[config.mk]
export PLATFORM = ihp-sg13g2
export DESIGN_NAME = ring_osc_tuner
export DESIGN_NICKNAME = d
export VERILOG_FILES = /design/src/rtl/ring_osc_tuner.sv
export SDC_FILE = /design/constraint.sdc
export NUM_CORES = 1
export LEC_CHECK = 0
export BUFFER_PORTS_ARGS = -buffer_cell sg13g2_buf_2
export CORE_MARGIN = 22
export CORE_UTILIZATION = 40
export CTS_CLUSTER_SIZE = 4
export DETAILED_ROUTE_END_ITERATION = 8
export PLACE_DENSITY = 0.6
export SYNTH_ARGS = -nofsm -noshare
export SYNTH_HDL_FRONTEND = slang
export SYNTH_SLANG_ARGS = --single-unit
[constraint.sdc]
create_clock -name fpga_clk_i -period 3.95 [get_ports fpga_clk_i]
set_input_delay 0.5925 -clock fpga_clk_i [delete_from_list [all_inputs] [get_ports fpga_clk_i]]
set_output_delay 0.5925 -clock fpga_clk_i [all_outputs]
set_load 0.005 [all_outputs]
[src/rtl/ring_osc_tuner.sv]
// Ring-oscillator frequency tuner: counts synchronized gen_i edges over a fixed
// window and steps freq_sel_o until the count sits within TOL of target_i.
module ring_osc_tuner #(
  parameter int COUNT_WIDTH   = 12,
  parameter int WINDOW_CYCLES = 1024,
  parameter int SETTLE_CYCLES = 16,
  parameter int TOL           = 2
) (
  input  logic                   fpga_clk_i,
  input  logic                   reset_i,
  input  logic                   enable_i,
  input  logic                   gen_i,
  input  logic [COUNT_WIDTH-1:0] target_i,
  output logic [3:0]             freq_sel_o,
  output logic [COUNT_WIDTH-1:0] count_o,
  output logic                   locked_o,
  output logic                   sat_o
);

  localparam int TMAX = (WINDOW_CYCLES > SETTLE_CYCLES) ? WINDOW_CYCLES : SETTLE_CYCLES;
  localparam int TW   = $clog2(TMAX) + 1;

  localparam logic [TW-1:0]          WIN_LOAD = TW'(WINDOW_CYCLES - 1);
  localparam logic [TW-1:0]          SET_LOAD = TW'(SETTLE_CYCLES - 1);
  localparam logic [TW-1:0]          T_ONE    = TW'(1);
  localparam logic [COUNT_WIDTH-1:0] CNT_MAX  = '1;
  localparam logic [COUNT_WIDTH-1:0] CNT_ONE  = COUNT_WIDTH'(1);
  localparam logic [COUNT_WIDTH:0]   TOL_EXT  = (COUNT_WIDTH + 1)'(TOL);
  localparam logic [COUNT_WIDTH:0]   MAX_EXT  = {1'b0, CNT_MAX};

  // state   | meaning
  // IDLE    | disabled, waiting for enable_i
  // SETTLE  | let the oscillator settle after a code change
  // MEASURE | count gen_i edges over one window
  // ADJUST  | compare count_o with target, step code or lock
  // LOCKED  | back-to-back windows, one miss forgiven
  typedef enum logic [2:0] {IDLE, SETTLE, MEASURE, ADJUST, LOCKED} state_t;

  state_t                 state;
  logic [TW-1:0]          timer;
  logic [COUNT_WIDTH-1:0] edges;
  logic                   miss;
  logic                   s1, s2, s3;
  logic                   rise;

  logic [COUNT_WIDTH-1:0] edges_next;
  logic [COUNT_WIDTH-1:0] cmp_val;
  logic [COUNT_WIDTH:0]   tgt_ext, lo_ext, hi_ext, hi_c;
  logic                   too_low, too_high, in_tol;
  logic [3:0]             freq_adj;
  logic                   at_limit;

  assign rise = s2 & ~s3;

  always_comb begin
    edges_next = edges;
    if (rise && (edges != CNT_MAX)) edges_next = edges + CNT_ONE;
  end

  // LOCKED judges the window that is closing this cycle, ADJUST judges count_o
  always_comb begin
    cmp_val  = (state == LOCKED) ? edges_next : count_o;
    tgt_ext  = {1'b0, target_i};
    lo_ext   = (tgt_ext >= TOL_EXT) ? (tgt_ext - TOL_EXT) : '0;
    hi_ext   = tgt_ext + TOL_EXT;
    hi_c     = (hi_ext > MAX_EXT) ? MAX_EXT : hi_ext;
    too_low  = ({1'b0, cmp_val} < lo_ext);
    too_high = ({1'b0, cmp_val} > hi_c);
    in_tol   = ~too_low & ~too_high;
  end

  always_comb begin
    freq_adj = freq_sel_o;
    at_limit = 1'b0;
    if (too_low) begin
      if (freq_sel_o == 4'd15) at_limit = 1'b1;
      else                     freq_adj = freq_sel_o + 4'd1;
    end else if (too_high) begin
      if (freq_sel_o == 4'd0)  at_limit = 1'b1;
      else                     freq_adj = freq_sel_o - 4'd1;
    end
  end

  always_ff @(posedge fpga_clk_i or posedge reset_i) begin
    if (reset_i) begin
      s1         <= 1'b0;
      s2         <= 1'b0;
      s3         <= 1'b0;
      state      <= IDLE;
      timer      <= '0;
      edges      <= '0;
      miss       <= 1'b0;
      freq_sel_o <= 4'd8;
      count_o    <= '0;
      locked_o   <= 1'b0;
      sat_o      <= 1'b0;
    end else begin
      s1 <= gen_i;
      s2 <= s1;
      s3 <= s2;
      if (!enable_i) begin
        state    <= IDLE;
        timer    <= '0;
        edges    <= '0;
        miss     <= 1'b0;
        locked_o <= 1'b0;
      end else begin
        case (state)
          IDLE: begin
            state <= SETTLE;
            timer <= SET_LOAD;
          end
          SETTLE: begin
            if (timer == '0) begin
              state <= MEASURE;
              timer <= WIN_LOAD;
              edges <= '0;
            end else begin
              timer <= timer - T_ONE;
            end
          end
          MEASURE: begin
            if (timer == '0) begin
              count_o <= edges_next;
              state   <= ADJUST;
            end else begin
              timer <= timer - T_ONE;
              edges <= edges_next;
            end
          end
          ADJUST: begin
            if (in_tol) begin
              locked_o <= 1'b1;
              sat_o    <= 1'b0;
              miss     <= 1'b0;
              state    <= LOCKED;
              timer    <= WIN_LOAD;
              edges    <= '0;
            end else begin
              freq_sel_o <= freq_adj;
              if (at_limit) sat_o <= 1'b1;
              state <= SETTLE;
              timer <= SET_LOAD;
            end
          end
          LOCKED: begin
            if (timer == '0) begin
              count_o <= edges_next;
              edges   <= '0;
              timer   <= WIN_LOAD;
              if (in_tol) begin
                miss <= 1'b0;
              end else if (!miss) begin
                miss <= 1'b1;
              end else begin
                miss       <= 1'b0;
                locked_o   <= 1'b0;
                freq_sel_o <= freq_adj;
                if (at_limit) sat_o <= 1'b1;
                state <= SETTLE;
                timer <= SET_LOAD;
              end
            end else begin
              timer <= timer - T_ONE;
              edges <= edges_next;
            end
          end
          default: state <= IDLE;
        endcase
      end
    end
  end

endmodule
# After elaboration in Yosys (flattened, before gate mapping)
# Cells that the tools add are included.
[totals]
register_bits = 48
inputBits = 16
elab_cells = 117
out_inout_bits = 18
[classes]
magnitude_cmp = 4
muxes = 57
addsub = 6
n_eq_ne = 20
reduce_logical = 14
bitwise_logic = 5
[op_table]
columns = ["cell", "count"]
rows = [
  ["$mux W12", 7],
  ["$pmux W11 S5", 1],
  ["$pmux W12 S4", 1],
  ["$mux W11", 4],
  ["$mux W4", 8],
  ["$mux W10", 3],
  ["$mux W13", 2],
  ["$mux W3", 7],
  ["$mux W1", 19],
  ["$ne A3 B3 Y1 const B", 6],
  ["$pmux W3 S5", 1],
  ["$reduce_and A5 Y1", 3],
  ["$add A12 B2 Y13 const B", 1],
  ["$gt A12 B13 Y1", 1],
  ["$gt A13 B12 Y1 const B", 1],
  ["$lt A12 B13 Y1", 1],
  ["$sub A12 B2 Y13 const B", 1],
  ["$add A12 B1 Y12 const B", 1],
  ["$ge A12 B2 Y1 const B", 1],
  ["$ne A12 B12 Y1 const B", 1],
  ["$logic_not A11 Y1", 1],
  ["$sub A11 B1 Y11 const B", 1],
  ["$pmux W4 S2", 1],
  ["$eq A3 B2 Y1 const B", 2],
  ["23 further kinds", 31],
]

# Logic depth before layout (Yosys ltp)
[depth]
depth_word = 13
depth_mapped = 16
mapped_depth_nobuf = 11

# Worst setup path before layout
# Ideal clock, no wire load.
[synth_path]
kind = "input to register"
startpoint = "in target_i[4]"
endpoint = "reg edges[9]"
t_required_ns = 3.812
path_slack_ns = 1.425
n_path_buf = 3
stages = 13
arrival_ns = 2.387
setup_ns = 0.138
path_cell_list = "buf_1 -> or4_1 -> buf_1 -> nor4_1 -> mux2_1 -> a221oi_1 -> a21o_1 -> nand4_1 -> o21ai_1 -> or4_1 -> nand3_1 -> buf_4 -> a221oi_1"
[synth_via]
elab_chain_len = 8
word_cells_on_any_way = 13
[synth_rtl]
columns = ["item", "line_no", "text"]
rows = [
  ["from (decl)", "13", "input logic [COUNT_WIDTH-1:0] target_i,"],
  ["$add A12 B2 Y13", "65", "hi_ext = tgt_ext + TOL_EXT;"],
  ["$gt A13 B12 Y1", "66", "hi_c = (hi_ext > MAX_EXT) ? MAX_EXT : hi_ext;"],
  ["$mux W13", "66", ""],
  ["$gt A12 B13 Y1", "68", "too_high = ({1'b0, cmp_val} > hi_c);"],
  ["$not A1 Y1", "69", "in_tol = ~too_low & ~too_high;"],
  ["$and A1 B1 Y1 (*)", "69", ""],
  ["$ne A3 B3 Y1 (no source line) (*)", "--", ""],
  ["$reduce_and A4 Y1 (no source line) (*)", "--", ""],
  ["to (signal assigned)", "128", "edges <= edges_next;"],
  ["to (signal assigned)", "165", "edges <= edges_next;"],
  ["to (decl)", "41", "logic [COUNT_WIDTH-1:0] edges;"],
]
# Mark *: on every way between the ends. The rest lies on a longest branch, timed or not.
# A chain may end at the register's enable or synchronous reset.

# Final worst setup path
[layout_path]
startpoint = "reg edges[10]"
endpoint = "reg edges[2]"
[layout_via]
elab_chain_len = 9
word_cells_on_any_way = 16
[layout_rtl]
columns = ["item", "line_no", "text"]
rows = [
  ["branches (longest 2 deep; another with $add A12 B1 Y12)", "--", ""],
  ["$mux W12 (*)", "57", "if (rise && (edges != CNT_MAX)) edges_next = edges + CNT_ONE;"],
  ["$mux W12", "62", "cmp_val = (state == LOCKED) ? edges_next : count_o;"],
  ["$lt A12 B13 Y1 / $gt A12 B13 Y1 (equally long branches)", "67, 68", ""],
  ["$not A1 Y1", "69", ""],
  ["$and A1 B1 Y1", "69", ""],
  ["$ne A3 B3 Y1 (no source line)", "--", ""],
  ["$reduce_and A4 Y1 (no source line)", "--", ""],
]
# Mark *: on every way between the ends. The select of a mux whose other input is x is not followed.

==> flow_metrics.py <==
metrics = {
    "sta": {
        "relSlewSlack_pct": 84.7,
        "rsz0062_at_grt": "no",
        "tightest_slew_ps": 385,
        "setup-tns-final_ps": 0,
        "fanout_violations": 0,
        "finalHoldViolCount": 0,
        "final-setup-viol-count": 0,
        "maxSlewViolCount": 0,
        "fin_worst_skew_ps": 5.99,
        "fmax_ghz": 0.310,
        "fin_crit_ps": 3230,
        "finalCritPeriodShare_pct": 81.7,
    },
    "synth": {
        "synth_comb_area_leader": "simple AND/OR/NAND/NOR gates",
        "synth_area_leaders": "dfrbpq_1 (27%), nand2_1 (6.8%), o21ai_1 (6.8%)",
        "synthDistinctLibCells": 33,
        "avgSynthCellArea_um2": 12.1,
        "synth.area.mux_share_pct": 2.53,
        "yosysTopAreaCell": "dfrbpq_1",
        "syn_area_mm2": 0.00859,
        "synth_xor_area_share_pct": 2.20,
        "yosysWarnings": 1,
        "synth-compound-area-share_pct": 20.9,
        "ys_ff_latch": 48,
        "synth_seq_area_share_pct": 27.4,
        "synth_top_area_share_pct": 27.4,
        "synth-simple-area-share_pct": 37.7,
        "syn_nets": 727,
        "synth_cells": 711,
    },
    "clock_tree": {
        "cts_hold_buffers": 0,
        "cts_buffers": 9,
        "cts_root_buf": "buf_8",
        "cts_tree": "built",
        "cts.repair.resized": 0,
        "clock_sinks": 48,
        "cts_setup_buffers": 0,
        "path_clk_slew_ps": 40,
        "cts_max_level": 3,
        "clockBufferDepth": 2,
        "clk_latency_ps": 180,
    },
    "drt": {
        "detail-route-antenna-nets": 0,
        "wl_metal3_mm": 8.66,
        "drc": 0,
        "wl_metal2_mm": 10.0,
        "dr.pass1.iters": 4,
        "drt_iter0_markers": 514,
        "vias_per_cell": 7.07,
        "dr_wl_metal4_um": 986,
        "wire_per_inst_um": 26.5,
        "drt_wl_total_mm": 19.7,
        "vias": 5249,
    },
    "global_routing": {
        "grt.overflow.total": 0,
        "grt_util_all_layers_pct": 7.20,
        "grt_pass1_wl_mm": 31.1,
        "grt_pass1_vias": 5065,
        "antenna_found_initial": 0,
        "grt_start_max_net_pins": 9,
    },
    "place": {
        "gp_congestion": 0.479,
        "place_hpwl_mm": 15.8,
        "place_inst": 733,
        "numPortBuffers": 33,
    },
    "setup_path": {
        "crit_chain": "buf_1 -> nand3_1 -> or4_1 -> a221oi_1 -> o21ai_1 -> o21ai_1 -> a21oi_1 -> or4_1 -> a221oi_1 -> or4_1 -> nand3_1 -> buf_1 -> a221oi_1",
        "cp.depth": 13,
        "cp_top_family": "simple AND/OR/NAND/NOR gates",
        "start_kind": "flip-flop",
        "critPathCaptureType": "flip-flop",
        "cp_max_fo": 8,
        "critPathRequiredTime_ps": 3980,
        "max_stage_delay_ps": 350,
        "rrSetupSlack_ps": 720,
        "cpMaxStageDelayCell": "or4_1",
        "r2r_cells": 13,
        "arrival_ps": 3260,
        "crit_buf_inv": 2,
        "path_class": "flip-flop to flip-flop",
    },
    "layout": {
        "n_fill_cell": 1360,
        "num_antenna_cells": 0,
        "layout.cells.non_filler": 742,
        "drive_gt1_share_pct": 6.33,
        "post-route-util_pct": 42.5,
        "areaGrowthSynthToFinish_pct": 3.91,
        "fin_nets": 760,
    },
    "worst_hold_path": {
        "hold_path_class": "flip-flop to flip-flop",
        "hold_depth": 0,
    },
    "power_and_ir_drop": {
        "power_density_mw_per_mm2": 185,
        "p_leak_nw": 782,
        "ir_worst_vdd_mv": 8.76,
    },
    "floorplan": {
        "dieWidth_um": 191,
        "core_area_mm2": 0.0210,
        "io_pins": 34,
        "die-area_mm2": 0.0363,
        "taps": 0,
        "placementRows": 38,
        "die_height_um": 191,
        "start_util_pct": 40.9,
    },
    "run": {
        "maxCapViolations": 0,
    },
    "status": {
        "run_status": "finished, final reports clean",
    },
}
[report_power, final]
part           internal, mW  total (mW)  switching (mW)
Clock                 0.167       0.295           0.126
Sequential            0.766       0.819          0.0533
Combinational         0.203       0.537           0.334
[final cells by class]
cell class                      instances  area [µm²]  share of cell area [%]
Clock buffer                            9         212                    2.38
Sequential cell                        48        2350                    26.3
Multi-Input combinational cell        555        5440                    60.9
Timing Repair Buffer                   88         699                    7.83
Inverter                               42         229                    2.56
[path summary, 6_finish.rpt]
check / startpoint / end
max in group asynchronous: reset_i / count_o[7]
worst min-delay path: s1 / s2
worst max register to register: edges[10] / edges[2]
min in group asynchronous: reset_i / timer[6]
worst max-delay path: edges[10] / edges[2]
worst min register to register: s1 / s2
[logic make-up (layout without fill, tap and decap cells)]
family / count (synthesis) / count (layout)
AOI/OAI and AO/OA: 177 / 177
muxes: 12 / 12
DFF: 48 / 48
and+or+nand+nor: 353 / 353
buffers and inverters: 108 / 139
xor gates and xnor gates: 13 / 13
[layout by cell type, fill, tap and decap left out, types with 4 or more instances in the layout]
| master | n |
|---|---|
| nand2_1 | 81 |
| o21ai_1 | 64 |
| a21oi_1 | 62 |
| nor2_1 | 55 |
| buf_1 | 55 |
| dfrbpq_1 | 48 |
| inv_1 | 42 |
| nand3_1 | 40 |
| buf_2 | 33 |
| nor3_1 | 30 |
| nand4_1 | 22 |
| nand2b_1 | 21 |
| a221oi_1 | 21 |
| a22oi_1 | 20 |
| and2_1 | 17 |
| nor4_1 | 17 |
| or2_1 | 15 |
| and3_1 | 15 |
| or4_1 | 14 |
| xnor2_1 | 12 |
| mux2_1 | 12 |
| nor2b_1 | 9 |
| a21o_1 | 9 |
| buf_8 | 9 |
| nand3b_1 | 5 |
| and4_1 | 4 |
| or3_1 | 4 |
[registers in the layout, indices dropped and copies added (netlist names)]
name	count
s1	1
locked_o	1
s3	1
timer	11
edges	12
sat_o	1
miss	1
state	3
s2	1
freq_sel_o	4
count_o	12
[synth_stat cells (all sizes together)]
cell type and n:
nand2 81, nand2b 21, a21oi 63, and2 17, and4 4, nand4 22, nor4 18, a21o 9
inv 42, xor2 1, nand3 40, a22oi 20, or4 14, mux2 12, xnor2 12, dfrbpq 48
buf 66, nor2b 9, o21ai 64, a221oi 21, nor3 31, nor2 57, nand3b 5, and3 15
or3 4, or2 15
[through the flow]
| stage | total power [mW] | instance area, µm² | hold slack (ps) | setup slack (ps) |
|---|---|---|---|---|
| after floorplan | 1.22 | 8590 | 184 | 1420 |
| after global placement | 1.34 | 8710 | 185 | 834 |
| after detailed placement | 1.36 | 8710 | 184 | 695 |
| after CTS | 1.66 | 8930 | 193 | 724 |
| after global routing | 1.75 | 8930 | 203 | 424 |
| final | 1.65 | 8930 | 193 | 721 |
[metal layers]
| layer | vias up | part of all wire [%] | track usage [%] |
|---|---|---|---|
| Metal2 | 2410 | 51 | 18.5 |
| Metal4 | 2 | 5.0 | 0.124 |
| Metal1 | 2616 | - | - |
| Metal5 | - | 0.010 | 0 |
| Metal3 | 221 | 44 | 11.1 |
No activity file was read; power rests on OpenSTA's default activity.
